==> src/rtl/x2050_psw_pkg.sv <==
// Shared definitions for the 2050 interrupt priority arbiter and PSW-swap
// sequencer: state encoding, class one-hot indices, low-storage slot map
// and the priority rule used to pick a winner.
package x2050_psw_pkg;

  typedef enum logic [2:0] {
    S_IDLE = 3'd0,
    S_ST0  = 3'd1,
    S_ST1  = 3'd2,
    S_LD0  = 3'd3,
    S_LD1  = 3'd4,
    S_DONE = 3'd5
  } state_t;

  // One-hot class positions on o_sel / o_grant: {mck,pgm,svc,ext,io}.
  localparam int CL_MCK  = 4;
  localparam int CL_PGM  = 3;
  localparam int CL_SVC  = 2;
  localparam int CL_EXT  = 1;
  localparam int CL_IO   = 0;
  localparam int N_CLASS = 5;

  // Priority order follows the one-hot index: mck highest, io lowest.
  localparam int PRI_HIGH = CL_MCK;
  localparam int PRI_LOW  = CL_IO;

  // Old-PSW slots; the new-PSW slot of every class sits 0x40 above.
  localparam logic [7:0] OLD_EXT    = 8'h18;
  localparam logic [7:0] OLD_SVC    = 8'h20;
  localparam logic [7:0] OLD_PGM    = 8'h28;
  localparam logic [7:0] OLD_MCK    = 8'h30;
  localparam logic [7:0] OLD_IO     = 8'h38;
  localparam logic [7:0] NEW_OFFSET = 8'h40;

  function automatic logic [7:0] old_slot(input logic [N_CLASS-1:0] sel);
    logic [7:0] a;
    a = 8'h00;
    if (sel[CL_MCK])      a = OLD_MCK;
    else if (sel[CL_PGM]) a = OLD_PGM;
    else if (sel[CL_SVC]) a = OLD_SVC;
    else if (sel[CL_EXT]) a = OLD_EXT;
    else if (sel[CL_IO])  a = OLD_IO;
    return a;
  endfunction

  // Scan from lowest to highest priority so the highest enabled class wins.
  function automatic logic [N_CLASS-1:0] pri_pick(input logic [N_CLASS-1:0] en);
    logic [N_CLASS-1:0] r;
    r = '0;
    for (int i = PRI_LOW; i <= PRI_HIGH; i++) begin
      if (en[i]) begin
        r    = '0;
        r[i] = 1'b1;
      end
    end
    return r;
  endfunction

endpackage

==> src/rtl/x2050_int_pri.sv <==
// Combinational masking of pending interrupt classes against the system
// mask and the M bit, followed by the class priority encode and the
// lowest-numbered I/O channel pick.
module x2050_int_pri
  import x2050_psw_pkg::*;
(
  input  logic               i_mck_req,
  input  logic               i_pgm_req,
  input  logic               i_svc_req,
  input  logic               i_ext_req,
  input  logic [5:0]         i_io_req,
  input  logic [7:0]         i_sysmask,
  input  logic               i_m_bit,
  output logic [N_CLASS-1:0] o_sel,
  output logic [2:0]         o_io_chan,
  output logic               o_any
);

  logic [5:0]         w_io_en;
  logic [N_CLASS-1:0] w_en;
  logic [2:0]         w_chan;

  // Mask each class; PSW bit n lives at i_sysmask[7-n], ext uses PSW bit 7
  always_comb begin
    w_io_en = '0;
    for (int n = 0; n < 6; n++) begin
      w_io_en[n] = i_io_req[n] & i_sysmask[7-n];
    end
    w_en         = '0;
    w_en[CL_MCK] = i_mck_req & i_m_bit;
    w_en[CL_PGM] = i_pgm_req;
    w_en[CL_SVC] = i_svc_req;
    w_en[CL_EXT] = i_ext_req & i_sysmask[0];
    w_en[CL_IO]  = |w_io_en;
  end

  // Lowest enabled channel number wins among the I/O requests
  always_comb begin
    w_chan = 3'd0;
    for (int n = 5; n >= 0; n--) begin
      if (w_io_en[n]) w_chan = 3'(n);
    end
  end

  assign o_sel     = pri_pick(w_en);
  assign o_io_chan = o_sel[CL_IO] ? w_chan : 3'd0;
  assign o_any     = |w_en;

endmodule

==> src/rtl/x2050_psw_swap.sv <==
// Interrupt priority arbiter and PSW-swap sequencer for the 2050 model.
// Stores the old PSW (with interrupt code and ILC folded in) to the
// winning class's old slot, fetches the new PSW from its new slot and
// presents it with a one-cycle load/grant pulse.
// Optional build macro X2050_NEWPSW_CHECK_EN adds o_spec_err, flagging a
// fetched new PSW whose instruction address is odd.
module x2050_psw_swap
  import x2050_psw_pkg::*;
#(
  parameter int ADDR_W = 24
) (
  input  logic              i_clk,
  input  logic              i_reset,
  input  logic              i_ros_advance,
  input  logic              i_mck_req,
  input  logic              i_pgm_req,
  input  logic              i_svc_req,
  input  logic              i_ext_req,
  input  logic [5:0]        i_io_req,
  input  logic [7:0]        i_sysmask,
  input  logic [3:0]        i_amwp,
  input  logic [63:0]       i_psw,
  input  logic [15:0]       i_int_code,
  input  logic [1:0]        i_ilc,
  output logic [4:0]        o_sel,
  output logic [2:0]        o_io_chan,
  output logic              o_mem_req,
  output logic              o_mem_we,
  output logic [ADDR_W-1:0] o_mem_addr,
  output logic [31:0]       o_mem_wdata,
  input  logic              i_mem_ack,
  input  logic [31:0]       i_mem_rdata,
  output logic [63:0]       o_new_psw,
  output logic              o_psw_load,
  output logic [4:0]        o_grant,
`ifdef X2050_NEWPSW_CHECK_EN
  output logic              o_spec_err,
`endif
  output logic              o_busy,
  output logic              o_wait
);

  logic [4:0]  w_sel;
  logic [2:0]  w_io_chan;
  logic        w_any;
  state_t      r_state;
  state_t      w_next;
  logic [7:0]  w_slot;
  logic [4:0]  r_sel;
  logic [2:0]  r_io_chan;
  logic [15:0] r_int_code;
  logic [1:0]  r_ilc;
  logic [15:0] r_psw_hi;
  logic [29:0] r_psw_lo;
  logic        r_mem_req;
  logic [63:0] r_new_psw;
  logic        r_psw_load;
  logic [4:0]  r_grant;
  logic        r_spec_err;
  logic        w_unused;

  x2050_int_pri u_pri (
    .i_mck_req (i_mck_req),
    .i_pgm_req (i_pgm_req),
    .i_svc_req (i_svc_req),
    .i_ext_req (i_ext_req),
    .i_io_req  (i_io_req),
    .i_sysmask (i_sysmask),
    .i_m_bit   (i_amwp[2]),
    .o_sel     (w_sel),
    .o_io_chan (w_io_chan),
    .o_any     (w_any)
  );

  // Successor of each storage state once its access and dead cycle are done
  always_comb begin
    w_next = S_IDLE;
    case (r_state)
      S_ST0:   w_next = S_ST1;
      S_ST1:   w_next = S_LD0;
      S_LD0:   w_next = S_LD1;
      S_LD1:   w_next = S_DONE;
      default: w_next = S_IDLE;
    endcase
  end

  // Low-storage byte address touched by the current storage state
  always_comb begin
    w_slot = 8'h00;
    case (r_state)
      S_ST0:   w_slot = old_slot(r_sel);
      S_ST1:   w_slot = old_slot(r_sel) + 8'h04;
      S_LD0:   w_slot = old_slot(r_sel) + NEW_OFFSET;
      S_LD1:   w_slot = old_slot(r_sel) + NEW_OFFSET + 8'h04;
      default: w_slot = 8'h00;
    endcase
  end

  // Swap sequencer: each storage state runs a request phase (r_mem_req
  // high until ack) and then one dead cycle before moving on
  always_ff @(posedge i_clk) begin
    if (i_reset) begin
      r_state    <= S_IDLE;
      r_sel      <= '0;
      r_io_chan  <= '0;
      r_int_code <= '0;
      r_ilc      <= '0;
      r_psw_hi   <= '0;
      r_psw_lo   <= '0;
      r_mem_req  <= 1'b0;
      r_new_psw  <= '0;
      r_psw_load <= 1'b0;
      r_grant    <= '0;
      r_spec_err <= 1'b0;
    end else begin
      r_psw_load <= 1'b0;
      r_grant    <= '0;
      r_spec_err <= 1'b0;
      case (r_state)
        S_IDLE: begin
          if (i_ros_advance && w_any) begin
            r_state    <= S_ST0;
            r_mem_req  <= 1'b1;
            r_sel      <= w_sel;
            r_io_chan  <= w_io_chan;
            r_int_code <= i_int_code;
            r_ilc      <= i_ilc;
            r_psw_hi   <= i_psw[63:48];
            r_psw_lo   <= i_psw[29:0];
          end
        end
        S_ST0, S_ST1, S_LD0, S_LD1: begin
          if (r_mem_req) begin
            if (i_mem_ack) begin
              r_mem_req <= 1'b0;
              if (r_state == S_LD0) r_new_psw[63:32] <= i_mem_rdata;
              if (r_state == S_LD1) r_new_psw[31:0]  <= i_mem_rdata;
            end
          end else begin
            r_state <= w_next;
            if (r_state == S_LD1) begin
              r_psw_load <= 1'b1;
              r_grant    <= r_sel;
              r_spec_err <= r_new_psw[0];
            end else begin
              r_mem_req <= 1'b1;
            end
          end
        end
        default: r_state <= S_IDLE;
      endcase
    end
  end

  assign o_sel       = (r_state == S_IDLE) ? w_sel : r_sel;
  assign o_io_chan   = (r_state == S_IDLE) ? w_io_chan : r_io_chan;
  assign o_mem_req   = r_mem_req;
  assign o_mem_we    = (r_state == S_ST0) || (r_state == S_ST1);
  assign o_mem_addr  = ADDR_W'(w_slot);
  assign o_mem_wdata = (r_state == S_ST0) ? {r_psw_hi, r_int_code} :
                       (r_state == S_ST1) ? {r_ilc, r_psw_lo} : 32'h0;
  assign o_new_psw   = r_new_psw;
  assign o_psw_load  = r_psw_load;
  assign o_grant     = r_grant;
  assign o_busy      = (r_state != S_IDLE);
  assign o_wait      = i_amwp[1] & (r_state == S_IDLE) & ~w_any;
`ifdef X2050_NEWPSW_CHECK_EN
  assign o_spec_err  = r_spec_err;
  assign w_unused    = ^{i_amwp[3], i_amwp[0], i_psw[47:30]};
`else
  assign w_unused    = ^{i_amwp[3], i_amwp[0], i_psw[47:30], r_spec_err};
`endif

endmodule

==> config.mk <==
export PLATFORM = ihp-sg13g2
export DESIGN_NAME = x2050_psw_swap
export DESIGN_NICKNAME = d
export VERILOG_FILES = /design/src/rtl/x2050_psw_pkg.sv /design/src/rtl/x2050_int_pri.sv /design/src/rtl/x2050_psw_swap.sv
export SDC_FILE = /design/constraint.sdc
export NUM_CORES = 1
export LEC_CHECK = 0
export BUFFER_PORTS_ARGS = -buffer_cell sg13g2_buf_2
export CAP_MARGIN = 25
export CELL_PAD_IN_SITES_DETAIL_PLACEMENT = 0
export CELL_PAD_IN_SITES_GLOBAL_PLACEMENT = 2
export CORE_MARGIN = 25
export CORE_UTILIZATION = 30
export CTS_CLUSTER_SIZE = 8
export DETAILED_ROUTE_END_ITERATION = 8
export HOLD_SLACK_MARGIN = 0.02
export PLACE_DENSITY = 0.75
export SYNTH_ARGS = -nofsm -noshare
export SYNTH_HDL_FRONTEND = slang
export SYNTH_SLANG_ARGS = --single-unit
==> constraint.sdc <==
create_clock -name i_clk -period 1.2 [get_ports i_clk]
set_input_delay 0.18 -clock i_clk [delete_from_list [all_inputs] [get_ports i_clk]]
set_output_delay 0.18 -clock i_clk [all_outputs]
set_load 0.01 [all_outputs]
==> summary.txt, run 1 <==
CTS
  • Sink Count: 146
  • Clk slew on worst S/H paths: around 0.03 ns
  • Clk Latency, worst-skew pair: approximately 0.37 ns
  • Inserted Clock Buffers: 49
  • CTS tree: done
  • H-Tree Level Count: 5
  • Clock root buffer: buf_8
  • Clk buf depth: 3

Logic synthesis
  • Distinct cells, synth: 37
  • Most frequent cells after synthesis: 183 x nand2_1, 146 x dfrbpq_1, 102 x nand2_2, 101 x a21oi_2
  • Seq/Total Area, Yosys: 51.3%
  • Post-synth top area cell: dfrbpq_1
  • Seq cells post-synth: 146
  • Post-Syn Instances: 792
  • Main synth FF type: dfrbpq_1
  • Avg Inst Size Synth: 17.6 um2
  • Top post-synthesis cells by area: dfrbpq_1 51%, a21oi_2 11%, nand2_1 9.5%, nand2_2 8.0%, buf_16 3.6%
  • Mapped cell area: 0.0139 mm2
  • Top-count cell post-synth: nand2_1
  • Yosys Warn Count: 1
  • Top cell type's share of synthesized area: 51.3%

Timing
  • Unrepaired setup endpoints after global routing: true
  • Max-fanout violation count: 1
  • Tcrit/Tclk final: 118%
  • Max transition margin: 89.7%
  • # setup viols final: 80
  • Final Critical Period: between 1 and 1.5 ns
  • Final TNS setup: -10.53 ns
  • Max Freq: 0.707 GHz
  • Final Hold Vio Count: 0
  • Final setup margin: -0.215 ns
  • Clock skew: approximately 0.0060 ns
  • Hold_ws: around 0.048 ns
  • Max-slew violations: 0
  • Actual slew at the worst max-slew pin: approximately 0.26 ns

GRT
  • Largest net degree at the start of global routing: 17
  • Initial antenna violation count: 0
  • Total track usage: 6.76%
  • First-pass GRT wire length: ~54 mm
  • Remaining global-route overflow: 0
  • Vias in the first global route: 7,366

Route
  • Initial drt markers: 193
  • Routed WL per cell: 25.7 um
  • Vias per cell: 4.70
  • Drt drc: 0
  • Final ANT Viol Nets: 0
  • Detailed-route via count: 6,738
  • Total Wirelength: 36.9 mm
  • DRT Pass-1 Iters: 5

Placed design
  • Port bufs: approximately 240
  • Placed cell count: 1,235
  • Dpl ws: -0.114 ns
  • GP Congestion: 0.539
  • Post-DP HPWL: about 29 mm

Setup path
  • Largest stage delay on the critical path: about 0.20 ns
  • Worst-path maximum fanout: 8
  • Cells along the critical path: buf_8, nor3_2, buf_8, buf_8, a22oi_1, inv_1, buf_2
  • Crit path launch type: register
  • Crit path max-delay cell type: dfrbpq_2
  • R2R Setup Slk: -0.09 ns
  • CP Data Required Time: 1.02 ns
  • Critical path endpoint category: primary output
  • Setup CP Type: register to primary output
  • Reg2reg path depth: 12
  • Crit path buf inv count: 5
  • Cell depth of the worst setup path: 7
  • Reg-to-reg endpoint: o_new_psw[13]$_SDFFE_PP0P_
  • Cell mode on critical path: buf_8
  • Reg-to-Reg Start: r_state[0]$_SDFFE_PP0P_
  • Kind of cell adding the most delay to the critical path: buffers and inverters
  • CP Launch Point: r_state[0]$_SDFFE_PP0P_
  • Critical Path Sink: o_mem_wdata[22]
  • Worst EP arrival: 1.24 ns

Run status
  • Run status: finished, violations left
  • Failing checks: fanout limit, setup timing

Power
  • PwrDens: 686 mW/mm2
  • Leak: 1640 nW
  • VDD IR max: 9.56 mV

Floorplanning
  • Well tap count: 0
  • Top-level port count: 278
  • Die H: 266 um
  • Floorplan Core Area: 0.0455 mm2
  • Area of the die: between 0.07 and 0.08 mm2
  • Starting Density: 30.6%
  • Width of the die: 266 um
  • FP Rows: 56

Job
  • Max-Cap Viols: 0

Final layout
  • Share of layout cells above drive strength 1: 49.1%
  • Area grow syn2layout: 60.4%
  • Final core utilization: 49.1%
  • Antenna Cells: 0
  • Fin cells: 1,435
  • Fin nets: 1,563

Min path
  • HP Class: primary input to register
## power by group
| part | total [mW] | switching (mW) | internal, mW |
|---|---|---|---|
| combinational | 2.52 | 1.10 | 1.41 |
| sequential | 7.03 | 0.110 | 6.92 |
| clock | 5.79 | 1.80 | 3.98 |
## cell type report
cell class,instances,area [um2]
inverter,37,203
sequential,146,7160
timing repair buffer,495,6480
fill,2652,23200
multi-input combinational,529,5740
clock inverter,14,76.2
clock buffer,49,1500
tie,165,1200
## worst min-delay path by stage
stage                                  end                   from  depth (start not counted)  slack (ns)
finish              o_mem_req$_SDFFE_PP0P_          i_ros_advance                          3        0.05
floorplan            o_grant[4]$_SDFF_PP0_  r_sel[4]$_SDFFE_PP0P_                          1        0.26
CTS                 o_mem_req$_SDFFE_PP0P_          i_ros_advance                          3        0.03
global placement     o_grant[4]$_SDFF_PP0_  r_sel[4]$_SDFFE_PP0P_                          1        0.28
detailed placement   o_grant[4]$_SDFF_PP0_  r_sel[4]$_SDFFE_PP0P_                          1        0.28
global route        o_mem_req$_SDFFE_PP0P_          i_ros_advance                          3        0.04
## kinds of logic (layout without fill, tap and decap cells)
logic type | count (synthesis) | in the layout | synth area share (%)
mux | 4 | 4 | 0.534
flops | 146 | 146 | 51.3
other cells | 2 | 165 | 0.104
buf+inv | 115 | 595 | 10.0
simple gates | 334 | 334 | 20.9
compound gates | 188 | 188 | 16.8
xor+xnor | 3 | 3 | 0.312
## worst register-to-register path, delay by kind of cell, from the launching register on
| kind | cells | stage delay, ns |
|---|---|---|
| flip-flops | 1 | 0.20 |
| buffers and inverters | 7 | 0.57 |
| AND/OR/NAND/NOR | 4 | 0.36 |
| AO/OA/AOI/OAI | 1 | 0.04 |
## state kept, by name, indices dropped and copies added (netlist names), 2 cells and up
signal / count
r_io_chan: 3
o_new_psw: 64
o_grant: 5
r_psw_hi: 16
r_sel: 5
r_psw_lo: 30
r_ilc: 2
r_state: 3
r_int_code: 16
## per-layer routing
metal | wire, um | part of all wire [%] | global-route usage [%] | up-vias
Metal1 | - | - | - | 3818
Metal2 | 19500 | 53 | 15.7 | 2889
Metal3 | 17300 | 47 | 11.7 | 29
Metal4 | 126 | 0.34 | 0 | 2
Metal5 | 7 | 0.019 | 0 | -
## cell usage in the layout, fill, tap and decap left out, drive strengths merged, types with 4 or more instances in the layout
cell type    instances
a21oi              141
mux2                 4
nor2b                5
o21ai                8
a22oi               35
and2                 7
dfrbpq             146
nor2                 9
nand3                7
nand2              285
tielo               19
dlygate4sd3         96
nor3                 8
tiehi              146
buf                448
inv                 51
## metrics by stage
step           cell area, um2  total power, mW
2_1_floorplan           15100             8.25
3_3_place_gp            17500             8.76
3_5_place_dp            17500             8.77
4_1_cts                 21100             15.1
5_1_grt                 22400             16.0
6_report                22400             15.3
## timing repair
item                                   in CTS  in global routing
pin swaps                                  32                 80
cloned                                      0                  0
setup endpoints to repair                  47                176
setup buffers                              21                 24
endpoints found under the hold margin     128                  0
gates resized for setup                    51                152
hold buffers                               96                  0
No activity file was read; power rests on OpenSTA's default activity.
==> inputs of run 2 (changes only) <==
- CORE_ASPECT_RATIO: unset -> 1.25
- PLACE_DENSITY: 0.75 -> 0.76
- SYNTH_HIERARCHICAL: unset -> 1
==> run 2 against run 1 <==
The run still ends with fanout limit, setup timing unresolved. Worst setup slack got worse by 0.040 ns. Power rose by 8.8%. Design area fell by 4.6%. Final cell count fell by 2.0%. Combinational power rose by 47%. Critical path type unchanged. Largest power group unchanged. Highest routed layer is now Metal4.
==> summary.txt, run 2 <==
Run status
  • Run status: finished, violations left
  • Failing checks: fanout limit, setup timing

Setup path
  • Reg-to-Reg Start: r_state[2]$_SDFFE_PP0P_
  • Largest stage delay on the critical path: 0.19 ns (about the same)
  • Crit path max-delay cell type: dfrbpq_2
  • Reg-to-reg endpoint: r_psw_lo[16]$_SDFFE_PP0P_
  • Crit path launch type: register
  • Setup CP Type: register to primary output
  • Reg2reg path depth: 10 (-2)
  • R2R Setup Slk: -0.08 ns (about the same)
  • Cell mode on critical path: buf_2
  • CP Data Required Time: 1.02 ns (about the same)
  • Cells along the critical path: nor2b_2, nand2b_1, buf_8, buf_2, o21ai_1, buf_2
  • Worst-path maximum fanout: 6 (-2)
  • Critical path endpoint category: primary output
  • Worst EP arrival: 1.27 ns (+0.03 ns)

Job
  • Max-Cap Viols: 0 (unchanged)

GRT
  • Initial antenna violation count: 0 (unchanged)
  • Largest net degree at the start of global routing: 17 (unchanged)
  • Remaining global-route overflow: 0 (unchanged)
  • Total track usage: 7.24% (+0.48 points)
  • First-pass GRT wire length: 56.2 mm (+5.0%)
  • Vias in the first global route: 7,598 (+3.1%)

Route
  • Drt drc: 0 (unchanged)
  • DR WL Metal4: 236 um (+87%)
  • Routed WL per cell: 27.4 um (+6.4%)
  • Vias per cell: 5.06 (+7.8%)
  • Detailed-route via count: 7,117 (+5.6%)
  • DRT Pass-1 Iters: 4 (-1)
  • Total Wirelength: 38.5 mm (+4.3%)
  • Top layer used by detailed routing: Metal4
  • Initial drt markers: 291 (+51%)
  • Final ANT Viol Nets: 0 (unchanged)
  • Metal3 Routed Length: 17.9 mm (+3.5%)
  • Routed Metal2 length: 20.3 mm (+4.5%)

Timing
  • Max transition margin: 91.2% (+1.5 points)
  • Unrepaired setup endpoints after global routing: true
  • Final setup margin: -0.255 ns (-0.0396 ns)
  • Tcrit/Tclk final: 121% (+3.3 points)
  • Max-fanout violation count: 1 (unchanged)
  • Clock skew: 0.00416 ns (-0.00180 ns)
  • # setup viols final: 87 (+8.8%)
  • Final Critical Period: 1.45 ns (+0.0396 ns)
  • Final TNS setup: -10.92 ns (-0.383 ns)
  • Actual slew at the worst max-slew pin: 0.221 ns (-0.0374 ns)
  • Max Freq: 0.687 GHz (-2.7%)
  • Final Hold Vio Count: 0 (unchanged)
  • Max-slew violations: 0 (unchanged)

CTS
  • H-Tree Level Count: 5 (unchanged)
  • Clock root buffer: buf_8
  • Clk buf depth: 3 (unchanged)
  • Clk slew on worst S/H paths: 0.03 ns (about the same)
  • Sink Count: 146 (unchanged)
  • CTS tree: done
  • Clk Latency, worst-skew pair: 0.38 ns (about the same)
  • Inserted Clock Buffers: 49 (unchanged)

Floorplanning
  • Well tap count: 0 (unchanged)
  • Top-level port count: 278 (unchanged)
  • Die H: 288 um (+8.6%)
  • Starting Density: 30.6% (-0.036 points)
  • FP Rows: 62 (+11%)
  • Area of the die: 0.0694 mm2 (-1.6%)
  • Floorplan Core Area: 0.0445 mm2 (-2.1%)
  • Width of the die: 241 um (-9.4%)

Logic synthesis
  • Seq cells post-synth: 146 (unchanged)
  • Top cell type's share of synthesized area: 52.5% (+1.2 points)
  • Post-Syn Instances: 801 (+1.1%)
  • Largest family of logic cells by synthesized area: simple AND/OR/NAND/NOR gates
  • Post-synthesis xor/xnor area fraction: 0.320% (+0.0072 points)
  • Most frequent cells after synthesis: 146 x dfrbpq_1, 106 x o21ai_1, 104 x nand3_1, 102 x nor2b_1, 76 x a21oi_1
  • Yosys Warn Count: 4 (+3)
  • Post-synthesis compound-gate area fraction: 12.9% (-3.8 points)
  • Top-count cell post-synth: dfrbpq_1
  • Mux share of post-synthesis cell area: 9.59% (+9.1 points)
  • Avg Inst Size Synth: 17.0 um2 (-3.4%)
  • Mapped cell area: 0.0136 mm2 (-2.3%)
  • Post-synth top area cell: dfrbpq_1
  • Top post-synthesis cells by area: dfrbpq_1 52%, mux2_1 9.6%, o21ai_1 7.1%, nand3_1 6.9%, nor2b_1 6.8%
  • Simple-Gate Fraction of Synth Area: 17.1% (-3.8 points)
  • Seq/Total Area, Yosys: 52.5% (+1.2 points)
  • Main synth FF type: dfrbpq_1
  • Distinct cells, synth: 31 (-16%)

Final layout
  • Most frequent cells in the layout: 257 x buf_2, 146 x tiehi, 143 x dfrbpq_1, 106 x o21ai_1, 104 x nand3_1
  • Max FFs per register: 64 (unchanged)
  • Final Cell Area: 0.0213 mm2 (-4.6%)
  • Area grow syn2layout: 56.6%
  • Fin nets: 1,534 (-1.9%)
  • Most common cell after layout, fill and taps aside: buf_2
  • Final core utilization: 47.9% (-1.2 points)
  • Antenna Cells: 0 (unchanged)
  • Share of layout cells above drive strength 1: 28.7% (-20 points)

Power
  • PwrDens: 782 mW/mm2 (+14%)
  • VDD IR max: 21.9 mV (+130%)
  • Leak: 1600 nW (-2.1%)

Placed design
  • GP Congestion: 0.555 (+2.9%)
  • Area after DPL: 0.0179 mm2 (+2.2%)
  • Port bufs: 237 (unchanged)
  • Post-DP HPWL: 30.5 mm (+6.2%)

Min path
  • HP Class: primary input to register
  • Hold Path End: o_new_psw[38]$_SDFFE_PP0P_
  • Min-delay src: i_mem_rdata[6]
  • Hold path cells: 3 (unchanged)
run 2: changes by cell type in the layout (fill, tap and decap cells not counted), sizes merged, moves of 64 or more:
cell / before / now
nand3: 7 / 104
o21ai: 8 / 106
mux2: 4 / 72
a21oi: 141 / 77
nor2b: 5 / 102
nand2: 285 / 10
run 2: final cells by class:
type	instances	area, um2
clock buffers	49	1500
clock inverters	14	76.2
fillers	2690	23200
inverters	37	214
multi-input cells	522	5500
flip-flops and latches	146	7160
tie cells	165	1200
repair buffers	473	5680
run 2: logic make-up (layout without fill, tap and decap cells):
| logic type | count (synthesis) | count (layout) |
|---|---|---|
| DFF | 146 | 146 |
| other | 2 | 165 |
| AOI/OAI and AO/OA | 191 | 191 |
| and+or+nand+nor | 256 | 256 |
| muxes | 72 | 72 |
| buffers and inverters | 131 | 573 |
| xor gates and xnor gates | 3 | 3 |
run 2: repair_timing:
action,in CTS,in global routing
hold buffers,66,0
setup buffers,15,11
endpoints found under the setup margin,48,167
endpoints found under the hold margin,66,0
resized for setup,50,39
pin swaps,12,67
run 2: how the worst max path moves through the flow:
stage / cells past startpoint / slack [ns] / from / end
2_1_floorplan: 8 / 0.001 / i_amwp[2] / r_psw_lo[15]$_SDFFE_PP0P_
3_3_place_gp: 10 / -0.13 / i_amwp[2] / r_int_code[6]$_SDFFE_PP0P_
3_5_place_dp: 10 / -0.17 / i_amwp[2] / r_ilc[1]$_SDFFE_PP0P_
4_1_cts: 7 / -0.25 / r_state[0]$_SDFFE_PP0P_ / o_mem_wdata[19]
5_1_grt: 7 / -0.34 / r_state[0]$_SDFFE_PP0P_ / o_mem_wdata[21]
6_report: 6 / -0.25 / r_state[0]$_SDFFE_PP0P_ / o_mem_wdata[2]
run 2: per-stage QoR:
stage | setup WS (ns) | hold slack, ns | instances | power, mW
finish | -0.255 | 0.0763 | 1406 | 16.7
CTS | -0.246 | 0.0481 | 1398 | 16.3
global placement | -0.134 | 0.293 | 1254 | 9.85
detailed placement | -0.173 | 0.299 | 1254 | 9.87
floorplan | 0.00108 | 0.266 | 964 | 8.61
global route | -0.343 | 0.0318 | 1406 | 17.4
run 2: critical path: cells and delay by family, from the launching register on:
family	cells	cell delay, ns
buffers and inverters	3	0.35
and+or+nand+nor	2	0.20
DFF	1	0.19
AOI/OAI and AO/OA	1	0.16
run 2: per-layer routing:
metal   vias up  track usage (%)
Metal4        0                0
Metal2     3170             17.4
Metal1     3889                -
Metal3       58             12.1
Metal5        -                0
run 2: power by group:
part,switching (mW),internal [mW],total [mW]
Sequential,0.132,7.05,7.18
Clock,1.80,3.99,5.79
Combinational,1.68,2.03,3.71
==> inputs of run 3 (changes only) <==
- BUFFER_PORTS_ARGS: -buffer_cell sg13g2_buf_2 -> unset
- CORE_UTILIZATION: 30 -> 36
- DONT_BUFFER_PORTS: unset -> 1
- PLACE_DENSITY: 0.76 -> 0.75
==> run 3 against run 2 <==
Core utilization grew 5.9 points. Maximum frequency grew 4.5%. First-iteration DRC count grew 15%. Via count shrank 9.0%. Clock power is essentially flat. Sequential power is essentially flat. Critical path depth grew 1. The run ends with hold timing, fanout limit, setup timing unresolved. Highest routed layer unchanged.
==> summary.txt, run 3 (synthesized netlist as in run 2, its figures left out) <==
Run status
  • Run status: finished, violations left
  • Failing checks: hold timing, fanout limit, setup timing

CTS
  • Clk Latency, worst-skew pair: 0.37 ns (about the same)
  • CTS tree: done
  • Sink Count: 146 (unchanged)
  • Clk slew on worst S/H paths: 0.03 ns (about the same)
  • Clk buf depth: 3 (unchanged)
  • Clock root buffer: buf_8
  • H-Tree Level Count: 5 (unchanged)
  • Inserted Clock Buffers: 49 (unchanged)

Timing
  • Tcrit/Tclk final: 116% (-5.3 points)
  • Max-slew violations: 0 (unchanged)
  • Final setup margin: -0.192 ns (+0.0631 ns)
  • Actual slew at the worst max-slew pin: 0.489 ns (+0.267 ns)
  • # setup viols final: 81 (-6.9%)
  • Final Hold Vio Count: 57 (+57)
  • Max-fanout violation count: 3 (+2)
  • Max Freq: 0.718 GHz (+4.5%)
  • Final Critical Period: 1.39 ns (-0.0631 ns)
  • Hold_ws: -0.0428 ns (-0.119 ns)
  • Max transition margin: 80.5% (-11 points)
  • Clock skew: 0.00459 ns (+0.000433 ns)
  • Unrepaired setup endpoints after global routing: true

Setup path
  • CP Launch Point: r_state[2]$_SDFFE_PP0P_
  • Worst-path maximum fanout: 6 (unchanged)
  • Setup CP Type: register to primary output
  • Reg-to-Reg Start: r_state[0]$_SDFFE_PP0P_
  • Crit path launch type: register
  • Worst EP arrival: 1.21 ns (-0.06 ns)
  • CP Data Required Time: 1.02 ns (about the same)
  • Reg2reg path depth: 10 (unchanged)
  • Critical path endpoint category: primary output

Route
  • Routed WL per cell: 29.9 um (+9.3%)
  • Detailed-route via count: 6,480 (-9.0%)
  • Initial drt markers: 336 (+15%)
  • Final ANT Viol Nets: 0 (unchanged)
  • Drt drc: 0 (unchanged)
  • Routed Metal2 length: 19.0 mm (-6.4%)
  • Total Wirelength: 36.2 mm (-5.9%)
  • Metal3 Routed Length: 16.6 mm (-7.1%)
  • DRT Pass-1 Iters: 4 (unchanged)
  • DR WL Metal4: 530 um (+120%)
  • Vias per cell: 5.35 (+5.7%)
  • Top layer used by detailed routing: Metal4

Final layout
  • Final core utilization: 53.8% (+5.9 points)
  • Antenna Cells: 0 (unchanged)
  • Fin cells: 1,211 (-14%)
  • Fin nets: 1,339 (-13%)
  • Most frequent cells in the layout: 146 x tiehi, 143 x dfrbpq_1, 123 x dlygate4sd3_1, 106 x o21ai_1, 104 x nand3_1
  • Area grow syn2layout: 47.3%
  • Share of layout cells above drive strength 1: 14.5% (-14 points)
  • Filler cell count: 2,029 (-25%)
  • Max FFs per register: 64 (unchanged)
  • Final Cell Area: 0.0201 mm2 (-5.9%)
  • Most common cell after layout, fill and taps aside: tiehi

Floorplanning
  • Top-level port count: 278 (unchanged)
  • Width of the die: 224 um (-6.9%)
  • Starting Density: 36.5% (+5.9 points)
  • Area of the die: 0.0599 mm2 (-14%)
  • Floorplan Core Area: 0.0373 mm2 (-16%)
  • Well tap count: 0 (unchanged)
  • FP Rows: 57 (-8.1%)
  • Die H: 268 um (-7.2%)

GRT
  • Total track usage: 7.72% (+0.48 points)
  • First-pass GRT wire length: 52.3 mm (-7.0%)
  • Remaining global-route overflow: 0 (unchanged)
  • Vias in the first global route: 6,825 (-10%)
  • Initial antenna violation count: 0 (unchanged)
  • Largest net degree at the start of global routing: 176 (+159)

Power
  • Leak: 1250 nW (-22%)
  • VDD IR max: 6.63 mV (-70%)
  • Overall power: 16.8 mW (+0.47%)
  • PwrDens: 835 mW/mm2 (+6.8%)

Placed design
  • Port bufs: 0 (-100%)
  • Area after DPL: 0.0154 mm2 (-14%)
  • Post-DP HPWL: 26.0 mm (-15%)
  • Dpl ws: -0.208 ns (-0.0352 ns)
  • GP Congestion: 0.546 (-1.5%)
  • Placed cell count: 989 (-21%)

Min path
  • HP Class: primary input to register
  • Hold path cells: 1 (-2)
  • Min-delay src: i_reset

Job
  • Max-Cap Viols: 0 (unchanged)
## run 3: layer usage
metal / vias up / global-route usage, %
Metal1: 3497 / -
Metal2: 2920 / 18.7
Metal3: 63 / 12.8
Metal4: 0 / 0
Metal5: - / 0
## run 3: cell type report
class                           instances  area (um2)  share of cell area (%)
Clock buffer                           49        1500                    7.49
Clock inverter                         14        76.2                   0.380
Inverter                               37         214                    1.07
Multi-Input combinational cell        522        5500                    27.4
Sequential cell                       146        7160                    35.7
Tie cell                              165        1200                    5.97
Timing Repair Buffer                  278        4430                    22.0
## run 3: worst paths after layout
check	end	slack, ns
worst max-delay path	o_wait	-0.19
worst min-delay path	r_psw_hi[11]$_SDFFE_PP0P_	-0.04
worst max register to register	o_new_psw[10]$_SDFFE_PP0P_	-0.13
worst min register to register	r_psw_hi[4]$_SDFFE_PP0P_	0.30
## run 3: where the power goes
part	switching (mW)	internal [mW]
sequential	0.125	7.05
clock	1.80	3.99
combinational	1.66	2.14
## run 3: critical path: stages (launching register included)
cell,delay (ns)
dfrbpq_2,0.19
buf_2,0.08
nor3_2,0.14
buf_2,0.12
buf_8,0.08
inv_8,0.04
nor3_2,0.08
buf_2,0.10
## run 3: timing repair
item | 4_1_cts | 5_1_grt
pin swaps | 9 | 50
endpoints found under the setup margin | 58 | 157
setup buffers | 13 | 23
hold buffers | 118 | 5
hold endpoints to repair | 140 | 13
resized for setup | 51 | 71
## run 3: per-stage QoR
step,hold slack [ns],setup TNS (ns)
global placement,0.276,-1.63
finish,-0.0428,-10.22
floorplan,0.266,0
CTS,-0.0451,-12.15
detailed placement,0.280,-6.54
global route,0.00941,-19.03
